<file path="src/rtl/xor_columns_seq_if.sv">
// Handshake bundle for the xor_columns_seq AddRoundKey engine.
// Input side: state, key and chain flag. Output side: result and busy.
interface xor_columns_seq_if #(
  parameter int W = 128
);
  logic         in_valid;
  logic         in_ready;
  logic [W-1:0] state_in;
  logic [W-1:0] key_in;
  logic         chain_en;
  logic         out_valid;
  logic         out_ready;
  logic [W-1:0] state_out;
  logic         busy;

  modport master (
    output in_valid, state_in, key_in, chain_en, out_ready,
    input  in_ready, out_valid, state_out, busy
  );

  modport slave (
    input  in_valid, state_in, key_in, chain_en, out_ready,
    output in_ready, out_valid, state_out, busy
  );
endinterface

</file>
<file path="src/rtl/xor_columns_seq.sv">
// Sequential AddRoundKey: XORs the state with the key one column group per cycle.
// Optional chaining also XORs the last result that downstream accepted.
module xor_columns_seq #(
  parameter int BYTE_W         = 8,
  parameter int ROWS           = 4,
  parameter int NCOLS          = 4,
  parameter int COLS_PER_CYCLE = 1
) (
  input  logic            clk,
  input  logic            rst,
  xor_columns_seq_if.slave bus
);
  localparam int W     = ROWS * NCOLS * BYTE_W;
  localparam int CW    = ROWS * BYTE_W;
  localparam int G     = NCOLS / COLS_PER_CYCLE;
  localparam int IDX_W = (G > 1) ? $clog2(G) : 1;

  localparam logic [1:0] IDLE = 2'd0;
  localparam logic [1:0] RUN  = 2'd1;
  localparam logic [1:0] DONE = 2'd2;

  generate
    if ((COLS_PER_CYCLE < 1) || (NCOLS % COLS_PER_CYCLE != 0)) begin : g_bad_param
      $error("xor_columns_seq: COLS_PER_CYCLE must divide NCOLS");
    end
  endgenerate

  logic [1:0]       state_reg;
  logic [IDX_W-1:0] col_idx_reg;
  logic [W-1:0]     st_reg;
  logic [W-1:0]     key_reg;
  logic             chain_reg;
  logic [W-1:0]     prev_reg;
  logic [W-1:0]     out_reg;
  logic             out_valid_reg;

  logic [W-1:0]     res;
  logic [W-1:0]     mask;
  logic             last_grp;

  assign res      = st_reg ^ key_reg ^ (prev_reg & {W{chain_reg}});
  assign last_grp = (col_idx_reg == IDX_W'(G - 1));

  // Column gi is written only while its group is the one being processed.
  generate
    for (genvar gi = 0; gi < NCOLS; gi++) begin : g_col_mask
      localparam int GRP = gi / COLS_PER_CYCLE;
      assign mask[gi*CW +: CW] = {CW{col_idx_reg == IDX_W'(GRP)}};
    end
  endgenerate

  assign bus.in_ready  = (state_reg == IDLE) && !rst;
  assign bus.out_valid = out_valid_reg;
  assign bus.state_out = out_reg;
  assign bus.busy      = (state_reg != IDLE);

  always_ff @(posedge clk) begin
    if (rst) begin
      state_reg     <= IDLE;
      col_idx_reg   <= '0;
      st_reg        <= '0;
      key_reg       <= '0;
      chain_reg     <= 1'b0;
      prev_reg      <= '0;
      out_reg       <= '0;
      out_valid_reg <= 1'b0;
    end else begin
      case (state_reg)
        IDLE: begin
          if (bus.in_valid) begin
            st_reg      <= bus.state_in;
            key_reg     <= bus.key_in;
            chain_reg   <= bus.chain_en;
            out_reg     <= '0;
            col_idx_reg <= '0;
            state_reg   <= RUN;
          end
        end
        RUN: begin
          out_reg <= (out_reg & ~mask) | (res & mask);
          if (last_grp) begin
            col_idx_reg   <= '0;
            out_valid_reg <= 1'b1;
            state_reg     <= DONE;
          end else begin
            col_idx_reg <= col_idx_reg + IDX_W'(1);
          end
        end
        DONE: begin
          // Only a delivered result may feed the next chained operation.
          if (bus.out_ready) begin
            prev_reg      <= out_reg;
            out_valid_reg <= 1'b0;
            state_reg     <= IDLE;
          end
        end
        default: state_reg <= IDLE;
      endcase
    end
  end
endmodule
</file>
<file path="src/flat_wrapper.sv">
// flat-port wrapper written by rule: the top's interface ports become plain ports
module xor_columns_seq_flat 
#(
  parameter int BYTE_W         = 8,
  parameter int ROWS           = 4,
  parameter int NCOLS          = 4,
  parameter int COLS_PER_CYCLE = 1
)
  (clk, rst, bus_in_valid, bus_state_in, bus_key_in, bus_chain_en, bus_out_ready, bus_in_ready, bus_out_valid, bus_state_out, bus_busy);
  xor_columns_seq_if bus_i ();
  input  logic clk;
  input  logic rst;
  input wire logic [$bits(bus_i.in_valid)-1:0] bus_in_valid;
  input wire logic [$bits(bus_i.state_in)-1:0] bus_state_in;
  input wire logic [$bits(bus_i.key_in)-1:0] bus_key_in;
  input wire logic [$bits(bus_i.chain_en)-1:0] bus_chain_en;
  input wire logic [$bits(bus_i.out_ready)-1:0] bus_out_ready;
  output wire logic [$bits(bus_i.in_ready)-1:0] bus_in_ready;
  output wire logic [$bits(bus_i.out_valid)-1:0] bus_out_valid;
  output wire logic [$bits(bus_i.state_out)-1:0] bus_state_out;
  output wire logic [$bits(bus_i.busy)-1:0] bus_busy;
  assign bus_i.in_valid = bus_in_valid;
  assign bus_i.state_in = bus_state_in;
  assign bus_i.key_in = bus_key_in;
  assign bus_i.chain_en = bus_chain_en;
  assign bus_i.out_ready = bus_out_ready;
  assign bus_in_ready = bus_i.in_ready;
  assign bus_out_valid = bus_i.out_valid;
  assign bus_state_out = bus_i.state_out;
  assign bus_busy = bus_i.busy;
  xor_columns_seq #(.BYTE_W(BYTE_W), .ROWS(ROWS), .NCOLS(NCOLS), .COLS_PER_CYCLE(COLS_PER_CYCLE)) u_core (.clk(clk), .rst(rst), .bus(bus_i));
endmodule
</file>
<file path="config.mk">
export PLATFORM = asap7
export DESIGN_NAME = xor_columns_seq_flat
export DESIGN_NICKNAME = d
export VERILOG_FILES = /design/src/rtl/xor_columns_seq_if.sv /design/src/rtl/xor_columns_seq.sv /design/src/flat_wrapper.sv
export SDC_FILE = /design/constraint.sdc
export NUM_CORES = 1
export LEC_CHECK = 0
export ABC_AREA = 0
export BUFFER_PORTS_ARGS = -buffer_cell BUFx4_ASAP7_75t_R
export CORE_AREA = 1 1 25 34.7
export CORNER = TC
export CTS_CLUSTER_DIAMETER = 15
export CTS_CLUSTER_SIZE = 30
export DETAILED_ROUTE_END_ITERATION = 16
export DIE_AREA = 0 0 26 35.7
export GPL_ROUTABILITY_DRIVEN = 0
export PLACE_DENSITY = 0.67
export SYNTH_ARGS = -nofsm -noshare
export SYNTH_HDL_FRONTEND = slang
export SYNTH_SLANG_ARGS = --single-unit
</file>
<file path="constraint.sdc">
# times in ps, capacitances in fF
create_clock -name clk -period 238 [get_ports clk]
set_input_delay 23.8 -clock clk [delete_from_list [all_inputs] [get_ports clk]]
set_output_delay 23.8 -clock clk [all_outputs]
set_load 0.5 [all_outputs]
</file>
<file path="asap7_excerpts/config.mk">
# Excerpt of asap7/config.mk
# The design's config.mk overrides what is set with ?=.
export DONT_USE_CELLS          = *x1p*_ASAP7* *xp*_ASAP7*
export DONT_USE_CELLS          += SDF* ICG*
export MIN_ROUTING_LAYER       ?= M2
export MIN_CLK_ROUTING_LAYER   ?= M4
export MAX_ROUTING_LAYER       ?= M7
</file>
<file path="asap7_excerpts/tech.lef">
# Excerpt of asap7/lef/asap7_tech_1x_201209.lef
LAYER M2
  TYPE ROUTING ;
  DIRECTION HORIZONTAL ;
  WIDTH 0.018 ;
  PITCH 0.045 0.036 ;
END M2
LAYER M3
  TYPE ROUTING ;
  DIRECTION VERTICAL ;
  PITCH 0.036 ;
  WIDTH 0.018 ;
END M3
LAYER M4
  TYPE ROUTING ;
  DIRECTION HORIZONTAL ;
  PITCH 0.048 ;
  WIDTH 0.024 ;
END M4
LAYER M5
  TYPE ROUTING ;
  DIRECTION VERTICAL ;
  PITCH 0.048 ;
  WIDTH 0.024 ;
END M5
LAYER M6
  TYPE ROUTING ;
  DIRECTION HORIZONTAL ;
  PITCH 0.064 ;
  WIDTH 0.032 ;
END M6
LAYER M7
  TYPE ROUTING ;
  DIRECTION VERTICAL ;
  PITCH 0.064 ;
  WIDTH 0.032 ;
  TYPE ROUTING ;
  DIRECTION VERTICAL ;
END M7
# Excerpt of asap7/lef/asap7sc7p5t_28_R_1x_220121a.lef
SITE asap7sc7p5t
  CLASS CORE ;
  SIZE 0.054 BY 0.270 ;
END asap7sc7p5t
</file>
<file path="asap7_excerpts/setRC.tcl">
# Excerpt of asap7/setRC.tcl
# kohm/um and fF/um, for estimates until the routed wires are extracted.
set_layer_rc -layer M2 -resistance 4.62311E-02 -capacitance 1.84542E-01
set_layer_rc -layer M3 -resistance 3.63251E-02 -capacitance 1.53955E-01
set_layer_rc -layer M4 -resistance 2.03083E-02 -capacitance 1.89434E-01
set_layer_rc -layer M5 -resistance 1.93005E-02 -capacitance 1.71593E-01
set_layer_rc -layer M6 -resistance 1.18619E-02 -capacitance 1.76146E-01
set_layer_rc -layer M7 -resistance 1.25311E-02 -capacitance 1.47030E-01
set_wire_rc -signal -resistance 3.23151E-02 -capacitance 1.73323E-01
set_wire_rc -clock -resistance 5.13971E-02 -capacitance 1.44549E-01
</file>
<file path="asap7_excerpts/cells.lib">
/* Parts of the Liberty data used for synthesis and timing (excerpt, values as in the source). It
   holds, for a selection of cell families, the type with the most total area after synthesis (run
   1). It also covers part of the worst setup path after layout (run 1). Delay tables are given for
   some arcs of that path. Units and nominal conditions, the same in each file, are given once.
   Everything else is left out. */
/* asap7/lib/NLDM/asap7sc7p5t_AO_RVT_TT_nldm_211120.lib.gz */
library (asap7sc7p5t_AO_RVT_TT_nldm_211120) {
  delay_model : table_lookup;
  capacitive_load_unit (1,ff);
  leakage_power_unit : "1pW";
  time_unit : "1ps";
  voltage_unit : "1V";
  input_threshold_pct_fall : 50;
  input_threshold_pct_rise : 50;
  nom_temperature : 25;
  nom_voltage : 0.7;
  output_threshold_pct_fall : 50;
  output_threshold_pct_rise : 50;
  slew_lower_threshold_pct_fall : 10;
  slew_lower_threshold_pct_rise : 10;
  slew_upper_threshold_pct_fall : 90;
  slew_upper_threshold_pct_rise : 90;
  operating_conditions (PVT_0P7V_25C) {
    process : 1;
    temperature : 25;
    voltage : 0.7;
  }
  lu_table_template (delay_template_7x7_x1) {
    variable_1 : input_net_transition;
    variable_2 : total_output_net_capacitance;
  }
  cell (AOI21x1_ASAP7_75t_R) {
    area : 0.11664;
    pin (Y) {
      direction : output;
      function : "(!A1 * !B) + (!A2 * !B)";
      timing () {
        related_pin : "A1";
        timing_sense : negative_unate;
        timing_type : combinational;
        cell_rise (delay_template_7x7_x1) {
          index_1 ("5, 10, 20, 40, 80, 160, 320");
          index_2 ("0.36, 0.72, 1.44, 2.88, 5.76, 11.52, 23.04");
          values ( \
            "8.22399, 9.76198, 12.7172, 18.4167, 29.631, 51.928, 96.4664", \
            "9.4793, 11.0027, 13.9756, 19.7324, 31.0021, 53.3398, 97.9314", \
            "11.3523, 13.1862, 16.4899, 22.2574, 33.635, 56.0495, 100.545", \
            "14.0244, 16.2676, 20.1967, 27.066, 38.7575, 61.2457, 105.968", \
            "17.652, 20.5983, 25.655, 34.1031, 48.176, 71.9546, 116.575", \
            "22.6712, 26.352, 33.1994, 44.1674, 61.6613, 90.2957, 138.16", \
            "30.0148, 35.0415, 43.6457, 58.3242, 81.2766, 117.094, 175.025" \
          );
        }
      }
    }
    pin (A1) {
      direction : input;
      capacitance : 1.11252;
    }
    pin (A2) {
      direction : input;
      capacitance : 0.963289;
    }
    pin (B) {
      direction : input;
      capacitance : 1.13437;
    }
  }
}
/* asap7/lib/NLDM/asap7sc7p5t_INVBUF_RVT_TT_nldm_220122.lib.gz */
library (asap7sc7p5t_INVBUF_RVT_TT_nldm_211120) {
  lu_table_template (delay_template_7x7_x1) {
    variable_1 : input_net_transition;
    variable_2 : total_output_net_capacitance;
  }
  cell (BUFx6f_ASAP7_75t_R) {
    area : 0.1458;
    pin (Y) {
      direction : output;
      function : "A";
      timing () {
        related_pin : "A";
        timing_sense : positive_unate;
        timing_type : combinational;
        cell_fall (delay_template_7x7_x1) {
          index_1 ("5, 10, 20, 40, 80, 160, 320");
          index_2 ("2.88, 5.76, 11.52, 23.04, 46.08, 92.16, 184.32");
          values ( \
            "15.8558, 18.1043, 21.8641, 28.5753, 41.4033, 66.7055, 117.228", \
            "17.6858, 19.9362, 23.7036, 30.4251, 43.2495, 68.5685, 119.083", \
            "21.2604, 23.4789, 27.2467, 33.9522, 46.7578, 72.028, 122.543", \
            "27.2737, 29.6023, 33.501, 40.2615, 53.0502, 78.4474, 128.971", \
            "35.5785, 38.1133, 42.1747, 49.1103, 61.9839, 87.2891, 137.748", \
            "46.8189, 49.6562, 54.0969, 61.3466, 74.2953, 99.6163, 150.213", \
            "62.2754, 65.5446, 70.569, 78.3292, 91.6669, 116.761, 167" \
          );
        }
      }
    }
    pin (A) {
      direction : input;
      capacitance : 1.20287;
    }
  }
}
/* asap7/lib/NLDM/asap7sc7p5t_OA_RVT_TT_nldm_211120.lib.gz */
library (asap7sc7p5t_OA_RVT_TT_nldm_211120) {
  cell (OA211x2_ASAP7_75t_R) {
    area : 0.11664;
    leakage_power () {
      value : 158.446;
    }
    pin (Y) {
      direction : output;
      function : "(A1 * B * C) + (A2 * B * C)";
    }
    pin (A1) {
      direction : input;
      capacitance : 0.488092;
    }
    pin (A2) {
      direction : input;
      capacitance : 0.516908;
    }
    pin (B) {
      direction : input;
      capacitance : 0.393812;
    }
    pin (C) {
      direction : input;
      capacitance : 0.404454;
    }
  }
}
/* asap7/lib/NLDM/asap7sc7p5t_SEQ_RVT_TT_nldm_220123.lib */
library (asap7sc7p5t_SEQ_RVT_TT_nldm_220123) {
  cell (DFFHQNx1_ASAP7_75t_R) {
    area : 0.2916;
    leakage_power () {
      value : 229.737;
    }
    pin (QN) {
      direction : output;
      function : "IQN";
    }
    pin (CLK) {
      direction : input;
      capacitance : 0.474736;
    }
    pin (D) {
      direction : input;
      capacitance : 0.558822;
    }
    ff (IQN,IQNN) {
      clocked_on : "CLK";
      next_state : "!D";
    }
  }
}
/* asap7/lib/NLDM/asap7sc7p5t_SIMPLE_RVT_TT_nldm_211120.lib.gz */
library (asap7sc7p5t_SIMPLE_RVT_TT_nldm_211120) {
  lu_table_template (delay_template_7x7_x1) {
    variable_1 : input_net_transition;
    variable_2 : total_output_net_capacitance;
  }
  cell (NAND2x1_ASAP7_75t_R) {
    area : 0.08748;
    leakage_power () {
      value : 91.2355;
    }
    pin (Y) {
      direction : output;
      function : "(!A) + (!B)";
    }
    pin (A) {
      direction : input;
      capacitance : 0.990183;
    }
    pin (B) {
      direction : input;
      capacitance : 0.990331;
    }
  }
  cell (OR3x1_ASAP7_75t_R) {
    area : 0.08748;
    pin (Y) {
      direction : output;
      function : "(A) + (B) + (C)";
      timing () {
        related_pin : "A";
        timing_sense : positive_unate;
        timing_type : combinational;
        cell_fall (delay_template_7x7_x1) {
          index_1 ("5, 10, 20, 40, 80, 160, 320");
          index_2 ("0.72, 1.44, 2.88, 5.76, 11.52, 23.04, 46.08");
          values ( \
            "25.7458, 29.3404, 35.2803, 45.5561, 64.7056, 102.143, 176.808", \
            "26.7856, 30.3813, 36.3023, 46.604, 65.7187, 103.179, 177.828", \
            "29.6559, 33.2429, 39.1567, 49.4658, 68.614, 106.062, 180.722", \
            "35.1281, 38.7962, 44.7739, 55.0552, 74.2353, 111.694, 186.353", \
            "43.2963, 47.0516, 53.1983, 63.8639, 83.2008, 120.714, 195.362", \
            "55.0486, 59.0514, 65.3853, 75.8466, 95.5756, 133.269, 208.129", \
            "72.1277, 76.5694, 83.3569, 94.335, 113.851, 151.605, 226.904" \
          );
        }
      }
    }
    pin (A) {
      direction : input;
      capacitance : 0.591509;
    }
    pin (B) {
      direction : input;
      capacitance : 0.553062;
    }
    pin (C) {
      direction : input;
      capacitance : 0.553348;
    }
  }
  cell (XNOR2x2_ASAP7_75t_R) {
    area : 0.16038;
    leakage_power () {
      value : 236.537;
    }
    pin (Y) {
      direction : output;
      function : "(A * B) + (!A * !B)";
    }
    pin (A) {
      direction : input;
      capacitance : 0.972655;
    }
    pin (B) {
      direction : input;
      capacitance : 0.940348;
    }
  }
}
</file>
* Yosys cells after proc, flatten, opt, wreduce, memory -nomap -nowiden
Cells that the tools add are included.
Cells by class: add/sub/neg operators 1, eq/ne operators 8, mux-type cells 12, bitwise operators 7, reduce and logical (&&, ||, !) cells 12
Operator list (number):
- 128-bit bitwise AND | 3
- 128-bit one-hot mux with 2 select lines | 1
- 128-bit bitwise XOR | 2
- 128-bit 2-to-1 mux | 1
- 128-bit NOT | 1
- 128-bit OR | 1
- 2-bit 2-to-1 mux | 5
- 2-bit == test, second input constant | 3
- 2-bit one-hot mux with 3 select lines | 1
- 2-bit AND reduction | 3
- 3-bit AND reduction | 2
- 2-bit nonzero test | 3
- 2-bit by 1-bit == test with 1-bit output, second input constant | 2
- 2-bit zero test | 2
- 2-bit != test, second input constant | 2
- 2-bit one-hot mux with 2 select lines | 1
- 2-bit by 1-bit adder with 2-bit output, second input constant | 1
- 1-bit 2-to-1 mux | 2
- 2-bit by 1-bit != test with 1-bit output, second input constant | 1
- 1-bit one-hot mux with 2 select lines | 1
- 1-bit logical AND | 1
- 1-bit zero test | 1
Storage, ports and cells: flip-flop bits (word level) 518, bits of input ports 261, output and inout bits 131, word-level logic and storage cells 48

* Logic depth before layout (Yosys ltp)
Gate-level depths: netlist (run 1).
depth in word-level cells 5, depth in mapped cells 8, depth with buffers taken out 4

* Least setup slack after synthesis (run 1)
Ideal clock, no wire load.
path kind flip-flop to flip-flop, from register u_core.state_reg[0], to register u_core.st_reg[41], data arrival time 227.1 ps, required time 217.9 ps, slack -9.2 ps, cell stages (with the launch flop) 9, cells stage by stage DFFHQNx1 BUFx6f INVx3 OR3x1 BUFx6f BUFx12f BUFx12f NAND2x1 OA211x2
On the way: cells in the longest elaborated chain, start to end 2
Ends and longest elaborated chain:
- start: declaration | RTL line xor_columns_seq.sv:28 | logic [1:0] state_reg;
- start signal: assignment | RTL line xor_columns_seq.sv:59 | state_reg <= IDLE;
- start signal: assignment | RTL line xor_columns_seq.sv:76 | state_reg <= RUN;
- start signal: assignment | RTL line xor_columns_seq.sv:84 | state_reg <= DONE;
- 2-bit zero test | RTL line xor_columns_seq.sv:68 | case (state_reg)
- 2-bit AND reduction (no line)
- end signal: assignment | RTL line xor_columns_seq.sv:71 | st_reg <= bus.state_in;
- end: declaration | RTL line xor_columns_seq.sv:30 | logic [W-1:0] st_reg;
No other way between the ends. A chain may end at the register's enable or synchronous reset.

* Worst setup path in the final report (run 1)
from register u_core.state_reg[1], to register u_core.out_reg[5] (netlist: u_core.bus.state_out[5])
On the way: cells in the longest elaborated chain, start to end 3, elaborated cells on any way between the ends 6, those cells by class eq/ne (2); mux (1); reduce/logical (3)
Ends and longest elaborated chain:
- 2-bit by 1-bit == test with 1-bit output / 2-bit zero test (equally long branches) | RTL line xor_columns_seq.sv:68
- 2-bit nonzero test (no line) / 2-bit != test (equally long branches)
- 2-bit AND reduction (no line)
- end signal: assignment | RTL line xor_columns_seq.sv:80 | out_reg <= (out_reg & ~mask) | (res & mask);
- end: declaration | RTL line xor_columns_seq.sv:34 | logic [W-1:0] out_reg;
Parallel ways exist; a longest one is shown, timed or not.

* The excerpt's cells in the synthesized netlist (run 1)
Instances and area:
- DFFHQNx1 | number 518, total area 151.049 um^2
- OA211x2 | number 386, total area 45.023 um^2
- NAND2x1 | number 487, total area 42.603 um^2
- XNOR2x2 | number 224, total area 35.925 um^2
- AOI21x1 | number 97, total area 11.314 um^2
- BUFx6f | number 16, total area 2.333 um^2
- OR3x1 | number 7, total area 0.612 um^2
- other types (17) | number 741, total area 60.084 um^2
- all cells | number 2476, total area 348.943 um^2

* Slew, load and delay along the final worst setup path (run 1)
Extracted parasitics: loads include the wires, and delays are computed at the effective capacitance, not at the whole load.
Start of the path: path kind flip-flop to flip-flop, clock arrival at the launching flip-flop 92.4 ps
Arc by arc:
- DFFHQNx1 | timing arc CLK -> QN, edge in and out rise -> rise, input wire delay 0.0 ps, slew at the input 22.0 ps, load 1.96 fF, arc delay 60.1 ps, output arrival 152.5 ps
- BUFx3 | timing arc A -> Y, edge in and out rise -> rise, input wire delay 0.1 ps, slew at the input 29.6 ps, load 2.95 fF, arc delay 25.3 ps, output arrival 177.9 ps
- INVx5 | timing arc A -> Y, edge in and out rise -> fall, input wire delay 0.2 ps, slew at the input 13.5 ps, load 2.04 fF, arc delay 6.9 ps, output arrival 185.0 ps
- BUFx6f | timing arc A -> Y, edge in and out fall -> fall, input wire delay 0.2 ps, slew at the input 6.5 ps, load 3.70 fF, arc delay 16.8 ps, output arrival 202.0 ps
- BUFx3 | timing arc A -> Y, edge in and out fall -> fall, input wire delay 0.7 ps, slew at the input 9.5 ps, load 1.59 fF, arc delay 18.3 ps, output arrival 221.0 ps
- OR3x1 | timing arc A -> Y, edge in and out fall -> fall, input wire delay 0.2 ps, slew at the input 8.4 ps, load 1.59 fF, arc delay 30.6 ps, output arrival 251.8 ps
- BUFx6f | timing arc A -> Y, edge in and out fall -> fall, input wire delay 0.3 ps, slew at the input 18.2 ps, load 28.38 fF, arc delay 24.3 ps, output arrival 276.3 ps
- AO21x1 | timing arc A2 -> Y, edge in and out fall -> fall, input wire delay 31.9 ps, slew at the input 103.7 ps, load 1.21 fF, arc delay 40.1 ps, output arrival 348.4 ps
- AOI21x1 | timing arc A1 -> Y, edge in and out fall -> rise, input wire delay 0.1 ps, slew at the input 15.3 ps, load 0.64 fF, arc delay 11.8 ps, output arrival 360.2 ps
End of the path: data arrival time 360.3 ps, required time 310.9 ps, slack -49.3 ps

==> flow_summary_export.csv, run 1 <==
group,metric,value,unit
die,start_util,43.6,%
cells_and_area,multi_input_area,168,sq um
detailed_routing,drt-pass1-iter-count,6,
timing,slew_violations,0,
critical_path,crit_required,311,ps
cells_and_area,fillCellCount,3312,
yosys,netlist_area,349,sq um
placement,port_buffers,391,
detailed_routing,drtIter0Drc,550,
power_and_ir_drop,pwr-share-clk,26.1,%
placement,hpwl,5.33,mm
die,core_area,801,sq um
critical_path,critPathMaxFanout,32,
detailed_routing,drc,0,
yosys,ys_seq_area_share,43.3,%
grt,grt_pass1_vias,24800,
detailed_routing,wl_per_cell,2.25,um
cells_and_area,stdcell_area,467,sq um
power_and_ir_drop,p_sw,1.43,mW
clocking,cts_buffers,21,
hold_path,hp-class,"primary input to flip-flop",
power_and_ir_drop,share_seq_of_total_power,51.2,%
power_and_ir_drop,p_int,4.09,mW
die,ioPinCount,392,
clocking,htreeDepth,1,
grt,grtUsageTotal,10.4,%
power_and_ir_drop,power.leakage,454,nW
grt,grt_pass1_wl,12.7,mm
yosys,yosys_warnings,1,
detailed_routing,m3RoutedLength,4.56,mm
yosys,ys_seq_elements,518,
die,die_x,26,um
timing,slew_headroom,31.6,%
detailed_routing,vias_per_cell,6.80,
run_status,violations,"setup timing",
power_and_ir_drop,powerDensity,11800,nW/um^2
die,die_area,928,sq um
clocking,clkLatencyLatePin,97,ps
die,die_h,35.7,um
detailed_routing,routed_wl,8.70,mm
cells_and_area,drive_above_1_share,55.8,%
timing,min_period,287,ps
yosys,synth_nets,2737,
detailed_routing,ant_nets,0,
timing,fmax,3480,MHz
yosys,ys.flop_type,"DFFHQNx1",
grt,grt_max_degree,139,
power_and_ir_drop,switching_share,25.9,%
power_and_ir_drop,ir_drop,6.22,mV
timing,setup_ws,-49.3,ps
power_and_ir_drop,total_power,5.52,mW
detailed_routing,wl_m2,3.19,mm
clocking,clockBufferDepth,3,
timing,tightest_slew,219,ps
cells_and_area,ff_latch_area,151,sq um
yosys,synthArstFlopShare,0,%
critical_path,critPathLaunchType,"flip-flop",
timing,clock-skew-final,12.4,ps
cells_and_area,nets,3876,
power_and_ir_drop,pwr-share-comb,22.7,%
timing,fin_crit_sh,121,%
run_status,status,"finished with violations",
timing,hold_viol_final,0,
critical_path,crit_arrival,360,ps
yosys,synth_cell_types,24,
timing,holdWs,5.62,ps
critical_path,cp-end-kind,"flip-flop",
flow_run,drv_cap,0,
cells_and_area,antenna_cells,0,
timing,setup_viol,519,
die,rows,124,
placement,postPlaceCellArea,389,sq um
timing,rsz0062_at_grt,"yes",
detailed_routing,dr_wl_m4,695,um
cells_and_area,area_growth,33.7,%
clocking,ctsRootBufferMaster,"BUFx8",
detailed_routing,vias,26300,
grt,grt-ovfl-total,0,
critical_path,critPathKind,"flip-flop to flip-flop",
yosys,syn_inst,2476,
clocking,tritoncts,"built",
clocking,path_clk_slew,22,ps
yosys,syn_avg_cell_area,0.141,sq um
clocking,clock_sinks,518,
routing by layer:
layer	part of all wire, %	global-route usage, %	up-vias
M2	37	23.1	14400
M3	52	22.9	1395
M1	-	-	10300
M6	0	0	2
M7	0.080	0.0838	-
M5	2.9	1.92	2
M4	8.0	1.99	230
power groups by stage:
| stage | sequential [mW] | combinational (mW) | clock (mW) |
|---|---|---|---|
| after floorplan | 2.91 | 0.776 | 0 |
| after global placement | 2.92 | 0.966 | 0 |
| after detailed placement | 2.92 | 0.972 | 0 |
| after CTS | 2.83 | 1.17 | 1.46 |
| after global routing | 2.83 | 1.30 | 1.52 |
| final | 2.83 | 1.25 | 1.44 |
cells in the mapped netlist, drive strengths merged, types with 2 or more instances:
cell / number / area (sq um)
AOI21: 97 / 11.3
AND4: 3 / 0.306
NOR2: 129 / 11.3
NAND2: 487 / 42.6
OA211: 386 / 45.0
AO21: 97 / 8.49
DFFHQN: 518 / 151
AO211: 2 / 0.467
INV: 263 / 11.6
BUF: 193 / 19.9
XNOR2: 224 / 35.9
OAI22: 32 / 4.67
OR3: 7 / 0.612
XOR2: 32 / 5.13
AND2: 2 / 0.175
AND3: 2 / 0.175
layout by cell type (no fill, tap or decap), types with 3 or more instances in the layout:
cell type and n:
OR3x1 5, NOR2x1 129, BUFx4f 13, XOR2x2 32, BUFx16f 20, BUFx24 3
AND4x1 3, BUFx2 780, INVx1 260, BUFx3 37, NAND2x1 458, OAI22x1 32
OA211x2 386, BUFx8 3, DFFHQNx1 517, BUFx6f 40, BUFx4 394, AO21x1 97
NAND2x2 29, AOI21x1 97, BUFx12f 43, BUFx10 4, XNOR2x2 224
layout make-up:
cell class                 instances  share of cell area, %
sequential                       518                   32.4
inverter                         263                   2.50
multi-input combinational       1502                   36.1
clock inverter                     1                 0.0937
tap                              248                   1.55
clock buffer                      28                   1.46
timing repair buffer            1309                   26.0
path summary, 6_finish.rpt:
kind / cells after the start / slack [ps] / startpoint / to
setup / recovery: 8 / -49 / u_core.state_reg[1] / u_core.bus.state_out[5]
setup reg to reg: 8 / -49 / u_core.state_reg[1] / u_core.bus.state_out[5]
hold / removal: 4 / 6 / bus_state_in[44] / u_core.st_reg[44]
hold reg to reg: 1 / 57 / u_core.bus.state_out[125] / u_core.bus.state_out[125]
cell families (layout without fill, tap and decap cells):
kind of cell | Yosys count | count (layout) | share of synthesized area (%)
and+or+nand+nor | 630 | 630 | 15.8
AOI/OAI and AO/OA | 616 | 616 | 20.1
DFF | 518 | 518 | 43.3
buffers and inverters | 456 | 1601 | 9.01
xor gates and xnor gates | 256 | 256 | 11.8
worst max-delay path, stage by stage (launching register included):
cell	delay, ps
DFFHQNx1	60
BUFx3	25
INVx5	7
BUFx6f	17
BUFx3	18
OR3x1	31
BUFx6f	24
AO21x1	40
AOI21x1	12
metrics by stage:
stage	TNS [ps]	utilization [%]	setup WS (ps)	instances
CTS	-10245	56.0	-28.1	3690
detailed placement	-7263	48.6	-31.3	3019
global route	-15572	58.3	-43.1	3869
global placement	-7253	48.6	-29.6	3019
floorplan	-1457	-	-6.98	2476
finish	-12402	58.3	-49.3	3869
repair_timing:
action / 4_1_cts / 5_1_grt
endpoints found under the setup margin: 480 / 573
setup buffers: 9 / 4
pin swaps: 7 / 3
resized for setup: 87 / 81
cloned: 17 / 18
hold buffers: 616 / 157
endpoints found under the hold margin: 292 / 157
Power figures use the tool's default switching activity.
==> run 2: changes to the inputs <==
==> constraint.sdc (replaced) <==
# times in ps, capacitances in fF
create_clock -name clk -period 238 [get_ports clk]
set_input_delay 47.6 -clock clk [delete_from_list [all_inputs] [get_ports clk]]
set_output_delay 47.6 -clock clk [all_outputs]
set_load 0.5 [all_outputs]
==> run 2 against run 1 <==
The flow still finishes with violations (setup timing). Global-route usage fell by 0.44 points. Clock skew fell by 1.8 ps. Core utilization fell by 3.0 points. Non-clock buffer count fell by 358. Cell count fell by 9.3%. Via count fell by 8.1%. Combinational power fell by 7%. Total power fell by 1.8%. Design area fell by 5.2%.
==> flow_summary_export.csv, run 2 (synthesis results as in run 1) <==
group,metric,value,unit
run_status,status,"finished with violations",
run_status,violations,"setup timing",
clocking,clkLatencyLatePin,98,ps
critical_path,r2r-end,"u_core.bus.state_out[115]",
die,die_x,26,um
detailed_routing,drtIter0Drc,603,
placement,hpwl,5.44,mm
grt,grt_max_degree,91,
cells_and_area,post-route-util,55.3,%
critical_path,cp-end-kind,"flip-flop",
timing,clock-skew-final,10.6,ps
power_and_ir_drop,ir_drop,6.21,mV
critical_path,critPathLaunchType,"flip-flop",
timing,slew_headroom,60.3,%
critical_path,r2r_start,"u_core.state_reg[0]",
cells_and_area,area_growth,26.8,%
timing,min_period,284,ps
timing,slew_violations,0,
cells_and_area,mostFrequentLayoutCell,"DFFHQNx1",
detailed_routing,wl_per_cell,2.31,um
grt,grt-ovfl-total,0,
detailed_routing,routed_wl,8.11,mm
clocking,htreeDepth,1,
clocking,ctsRootBufferMaster,"BUFx8",
critical_path,r2r_setup_slack,-46,ps
die,start_util,43.6,%
cells_and_area,antenna_cells,0,
detailed_routing,vias_per_cell,6.89,
power_and_ir_drop,powerDensity,12300,nW/um^2
clocking,clockBufferDepth,3,
cells_and_area,drive_above_1_share,51.2,%
critical_path,max_stage_delay,59,ps
grt,grtUsageTotal,9.93,%
hold_path,worstHoldStart,"bus_key_in[71]",
critical_path,critPathKind,"flip-flop to flip-flop",
critical_path,cp_slowest_cell,"DFFHQNx1",
timing,hold_viol_final,0,
timing,tightest_slew,127,ps
critical_path,crit_required,312,ps
die,die_h,35.7,um
detailed_routing,ant_nets,0,
detailed_routing,drt-pass1-iter-count,4,
critical_path,critPathMaxFanout,16,
die,core_area,801,sq um
critical_path,crit_arrival,358,ps
critical_path,ff2ff_path_depth,6,
die,ioPinCount,392,
die,rows,124,
power_and_ir_drop,power.leakage,435,nW
detailed_routing,drc,0,
timing,rsz0062_at_grt,"yes",
clocking,path_clk_slew,24,ps
cells_and_area,stdcell_area,443,sq um
cells_and_area,fin_cells,3511,
critical_path,critPathMostFrequentCell,"BUFx6f",
grt,grt_pass1_vias,23200,
die,die_area,928,sq um
clocking,tritoncts,"built",
placement,port_buffers,391,
hold_path,hold_depth,3,
flow_run,drv_cap,0,
cells_and_area,final_cell_mix,"DFFHQNx1, NAND2x1, BUFx2",
timing,fmax,3530,MHz
grt,grt_pass1_wl,12.1,mm
timing,holdWs,4.38,ps
hold_path,hp-class,"primary input to flip-flop",
critical_path,crit_chain,"BUFx6f -> BUFx3 -> OR3x1 -> OR3x2 -> BUFx6f -> OAI22x1",
placement,dp_cells,3035,
timing,tns,-15878,ps
clocking,cts_buffers,21,
clocking,clock_sinks,518,
placement,postPlaceCellArea,391,sq um
timing,setup_ws,-45.5,ps
timing,fin_crit_sh,119,%
detailed_routing,vias,24200,
timing,setup_viol,640,
hold_path,min_to,"u_core.key_reg[71]",
cells_and_area,nets,3518,
==> run 2: cell types whose count changed in the layout (fill, tap and decap cells not counted), moves of 5 or more <==
cell / before / now
BUFx4f: 13 / 18
INVx2: 0 / 5
BUFx12f: 43 / 53
INVx1: 260 / 255
BUFx6f: 40 / 47
BUFx2: 780 / 396
BUFx3: 37 / 49
==> run 2: worst max-delay path: cells and delay by family, from the launching register on <==
kind                   cells  cell delay (ps)
buffers and inverters      3               83
flip-flops                 1               59
AND/OR/NAND/NOR            2               89
AO/OA/AOI/OAI              1               23
==> run 2: layout make-up <==
type,instances,area (sq um)
well taps,248,7.23
clock inverters,1,0.437
inverters,263,11.7
clock buffers,28,6.81
repair buffers,951,96.9
flip-flops and latches,518,151
fillers,3573,358
multi-input cells,1502,168
==> run 2: worst max path at each step <==
stage	end	from	cells after the start
final	u_core.bus.state_out[115]	u_core.state_reg[0]	6
after global routing	u_core.st_reg[104]	u_core.state_reg[1]	9
after CTS	bus_in_ready	u_core.state_reg[0]	4
after detailed placement	u_core.key_reg[75]	bus_in_valid	7
after global placement	u_core.st_reg[114]	bus_in_valid	7
after floorplan	u_core.st_reg[41]	u_core.state_reg[1]	8
==> run 2: routing by layer <==
layer	part of all wire [%]	global-route usage [%]	routed length [um]
M2	38	22.2	3080
M3	51	21.5	4120
M4	7.7	1.95	623
M6	0.012	0.0203	1
M7	0.16	0.138	13
M5	3.3	2.20	266
==> run 2: repair_timing <==
item | 4_1_cts | 5_1_grt
resized for setup | 79 | 106
hold buffers | 329 | 60
cloned | 10 | 24
pin swaps | 36 | 15
setup endpoints to repair | 634 | 645
endpoints found under the hold margin | 266 | 60
setup buffers | 14 | 11
==> run 2: through the flow <==
step	setup slack, ps	total power [mW]
final	-45.5	5.42
after global routing	-54.2	5.56
after CTS	-48.9	5.37
after detailed placement	-33.4	3.91
after global placement	-31.5	3.90
after floorplan	-6.98	3.69
==> run 2: power by group <==
group / switching (mW) / total (mW) / leakage [nW] / internal (mW)
Combinational: 0.449 / 1.16 / 309 / 0.711
Sequential: 0.108 / 2.82 / 115 / 2.72
Clock: 0.836 / 1.44 / 10.8 / 0.603
Total: 1.39 / 5.42 / 435 / 4.03
==> run 3: changes to the inputs <==
--- a/config.mk
+++ b/config.mk
@@ -9,6 +9,7 @@
 export BUFFER_PORTS_ARGS = -buffer_cell BUFx4_ASAP7_75t_R
 export CORE_AREA = 1 1 25 34.7
 export CORNER = TC
+export CTS_BUF_LIST = BUFx16f_ASAP7_75t_R
 export CTS_CLUSTER_DIAMETER = 15
 export CTS_CLUSTER_SIZE = 30
 export DETAILED_ROUTE_END_ITERATION = 16
==> run 3 against run 2 <==
Wire length shrank 1.9%. Sequential power barely moved. Global-route usage down 0.27 points. The flow still finishes with violations (setup timing). Design area shrank 3.6%.
==> flow_summary_export.csv, run 3 (synthesis results as in run 1) <==
group,metric,value,unit
hold_path,min_to,"u_core.key_reg[122]",
power_and_ir_drop,total_power,5.41,mW
detailed_routing,vias,23100,
clocking,clkLatencyLatePin,82,ps
clocking,clock_sinks,518,
detailed_routing,wl_per_cell,2.45,um
die,die_h,35.7,um
detailed_routing,dr_wl_m4,606,um
die,ioPinCount,392,
clocking,path_clk_slew,24,ps
cells_and_area,drive_above_1_share,47.8,%
cells_and_area,antenna_cells,0,
critical_path,crit_buf_inv,5,
cells_and_area,nets,3257,
die,core_area,801,sq um
placement,dp_cells,3035,
timing,tns,-9858,ps
timing,slew_headroom,58.8,%
clocking,clockBufferDepth,3,
timing,tightest_slew,132,ps
detailed_routing,ant_nets,0,
timing,clock-skew-final,8.56,ps
timing,slew_violations,0,
grt,grt_pass1_wl,11.7,mm
placement,port_buffers,391,
cells_and_area,final_cell_mix,"DFFHQNx1, NAND2x1, BUFx4",
timing,rsz0062_at_grt,"yes",
critical_path,critPathKind,"flip-flop to flip-flop",
clocking,tritoncts,"built",
timing,holdWs,5.45,ps
power_and_ir_drop,share_seq_of_total_power,52.4,%
critical_path,max_stage_delay,60,ps
flow_run,drv_cap,0,
cells_and_area,mostFrequentLayoutCell,"DFFHQNx1",
critical_path,critPathMaxFanout,13,
clocking,htreeDepth,1,
critical_path,crit_arrival,338,ps
power_and_ir_drop,ir_drop,6.42,mV
timing,fmax,3710,MHz
power_and_ir_drop,pwr-share-comb,20.4,%
timing,hold_viol_final,0,
critical_path,r2r-end,"u_core.st_reg[24]",
grt,grt-ovfl-total,0,
timing,fin_crit_sh,113,%
grt,grt_pass1_vias,22000,
placement,hpwl,5.44,mm
cells_and_area,post-route-util,53.3,%
run_status,status,"finished with violations",
clocking,ctsRootBufferMaster,"BUFx16f",
hold_path,worstHoldStart,"bus_key_in[122]",
critical_path,r2r_setup_slack,-31,ps
power_and_ir_drop,p_int,4.01,mW
die,die_area,928,sq um
hold_path,hp-class,"primary input to flip-flop",
critical_path,crit_family,"buffers and inverters",
critical_path,critPathLaunchType,"flip-flop",
grt,grtUsageTotal,9.65,%
critical_path,cp_slowest_cell,"DFFHQNx1",
die,rows,124,
critical_path,crit_chain,"BUFx3 -> INVx4 -> OR3x2 -> BUFx6f -> BUFx12f -> BUFx4 -> OA211x2",
detailed_routing,top_layer_used,"M7",
timing,min_period,269,ps
detailed_routing,drtIter0Drc,559,
grt,grt_max_degree,91,
die,die_x,26,um
critical_path,r2r_start,"u_core.state_reg[0]",
critical_path,ff2ff_path_depth,7,
critical_path,crit_required,306,ps
critical_path,cp-end-kind,"flip-flop",
timing,setup_viol,532,
clocking,cts_buffers,21,
timing,setup_ws,-31.3,ps
hold_path,hold_depth,2,
power_and_ir_drop,pwr-share-clk,27.2,%
detailed_routing,drt-pass1-iter-count,4,
cells_and_area,stdcell_area,427,sq um
detailed_routing,drc,0,
placement,dp_slack,-33.4,ps
placement,postPlaceCellArea,391,sq um
cells_and_area,area_growth,22.3,%
power_and_ir_drop,powerDensity,12700,nW/um^2
detailed_routing,routed_wl,7.96,mm
detailed_routing,wl_m2,3.07,mm
power_and_ir_drop,power.leakage,422,nW
cells_and_area,fin_cells,3250,
power_and_ir_drop,p_sw,1.39,mW
detailed_routing,vias_per_cell,7.10,
detailed_routing,m3RoutedLength,4.03,mm
run_status,violations,"setup timing",
power_and_ir_drop,switching_share,25.8,%
die,start_util,43.6,%
## run 3: routing by layer
layer / global-route usage (%) / vias to the layer above
M1: - / 9068
M2: 21.9 / 12700
M3: 20.6 / 1141
M4: 2.11 / 212
M5: 2.08 / 2
M6: 0 / 2
M7: 0 / -
## run 3: repair_timing
action / CTS / global route
setup buffers: 5 / 14
hold buffers: 108 / 14
hold endpoints to repair: 108 / 14
endpoints found under the setup margin: 603 / 636
gates cloned: 10 / 37
pin swaps: 17 / 36
resized for setup: 53 / 163
## run 3: layout make-up
| class | count | area, sq um |
|---|---|---|
| clock buffer | 21 | 6.74 |
| clock inverter | 8 | 0.744 |
| fill | 3720 | 374 |
| inverter | 263 | 11.6 |
| multi-input combinational | 1502 | 171 |
| sequential | 518 | 151 |
| tap | 248 | 7.23 |
| timing repair buffer | 690 | 78.7 |
## run 3: worst max path at each step
stage,end,slack [ps],depth (start not counted),start
floorplan,u_core.st_reg[41],-7,8,u_core.state_reg[1]
global placement,u_core.st_reg[114],-31,7,bus_in_valid
detailed placement,u_core.key_reg[75],-33,7,bus_in_valid
CTS,bus_in_ready,-34,4,u_core.state_reg[0]
global route,u_core.st_reg[76],-37,8,u_core.state_reg[0]
finish,u_core.st_reg[24],-31,7,u_core.state_reg[0]
## run 3: power by group through the flow
stage,Combinational [mW],Sequential [mW],Clock [mW]
5_1_grt,1.15,2.84,1.55
6_report,1.10,2.83,1.47
4_1_cts,1.02,2.83,1.49
3_3_place_gp,0.973,2.92,0
2_1_floorplan,0.776,2.91,0
3_5_place_dp,0.980,2.92,0
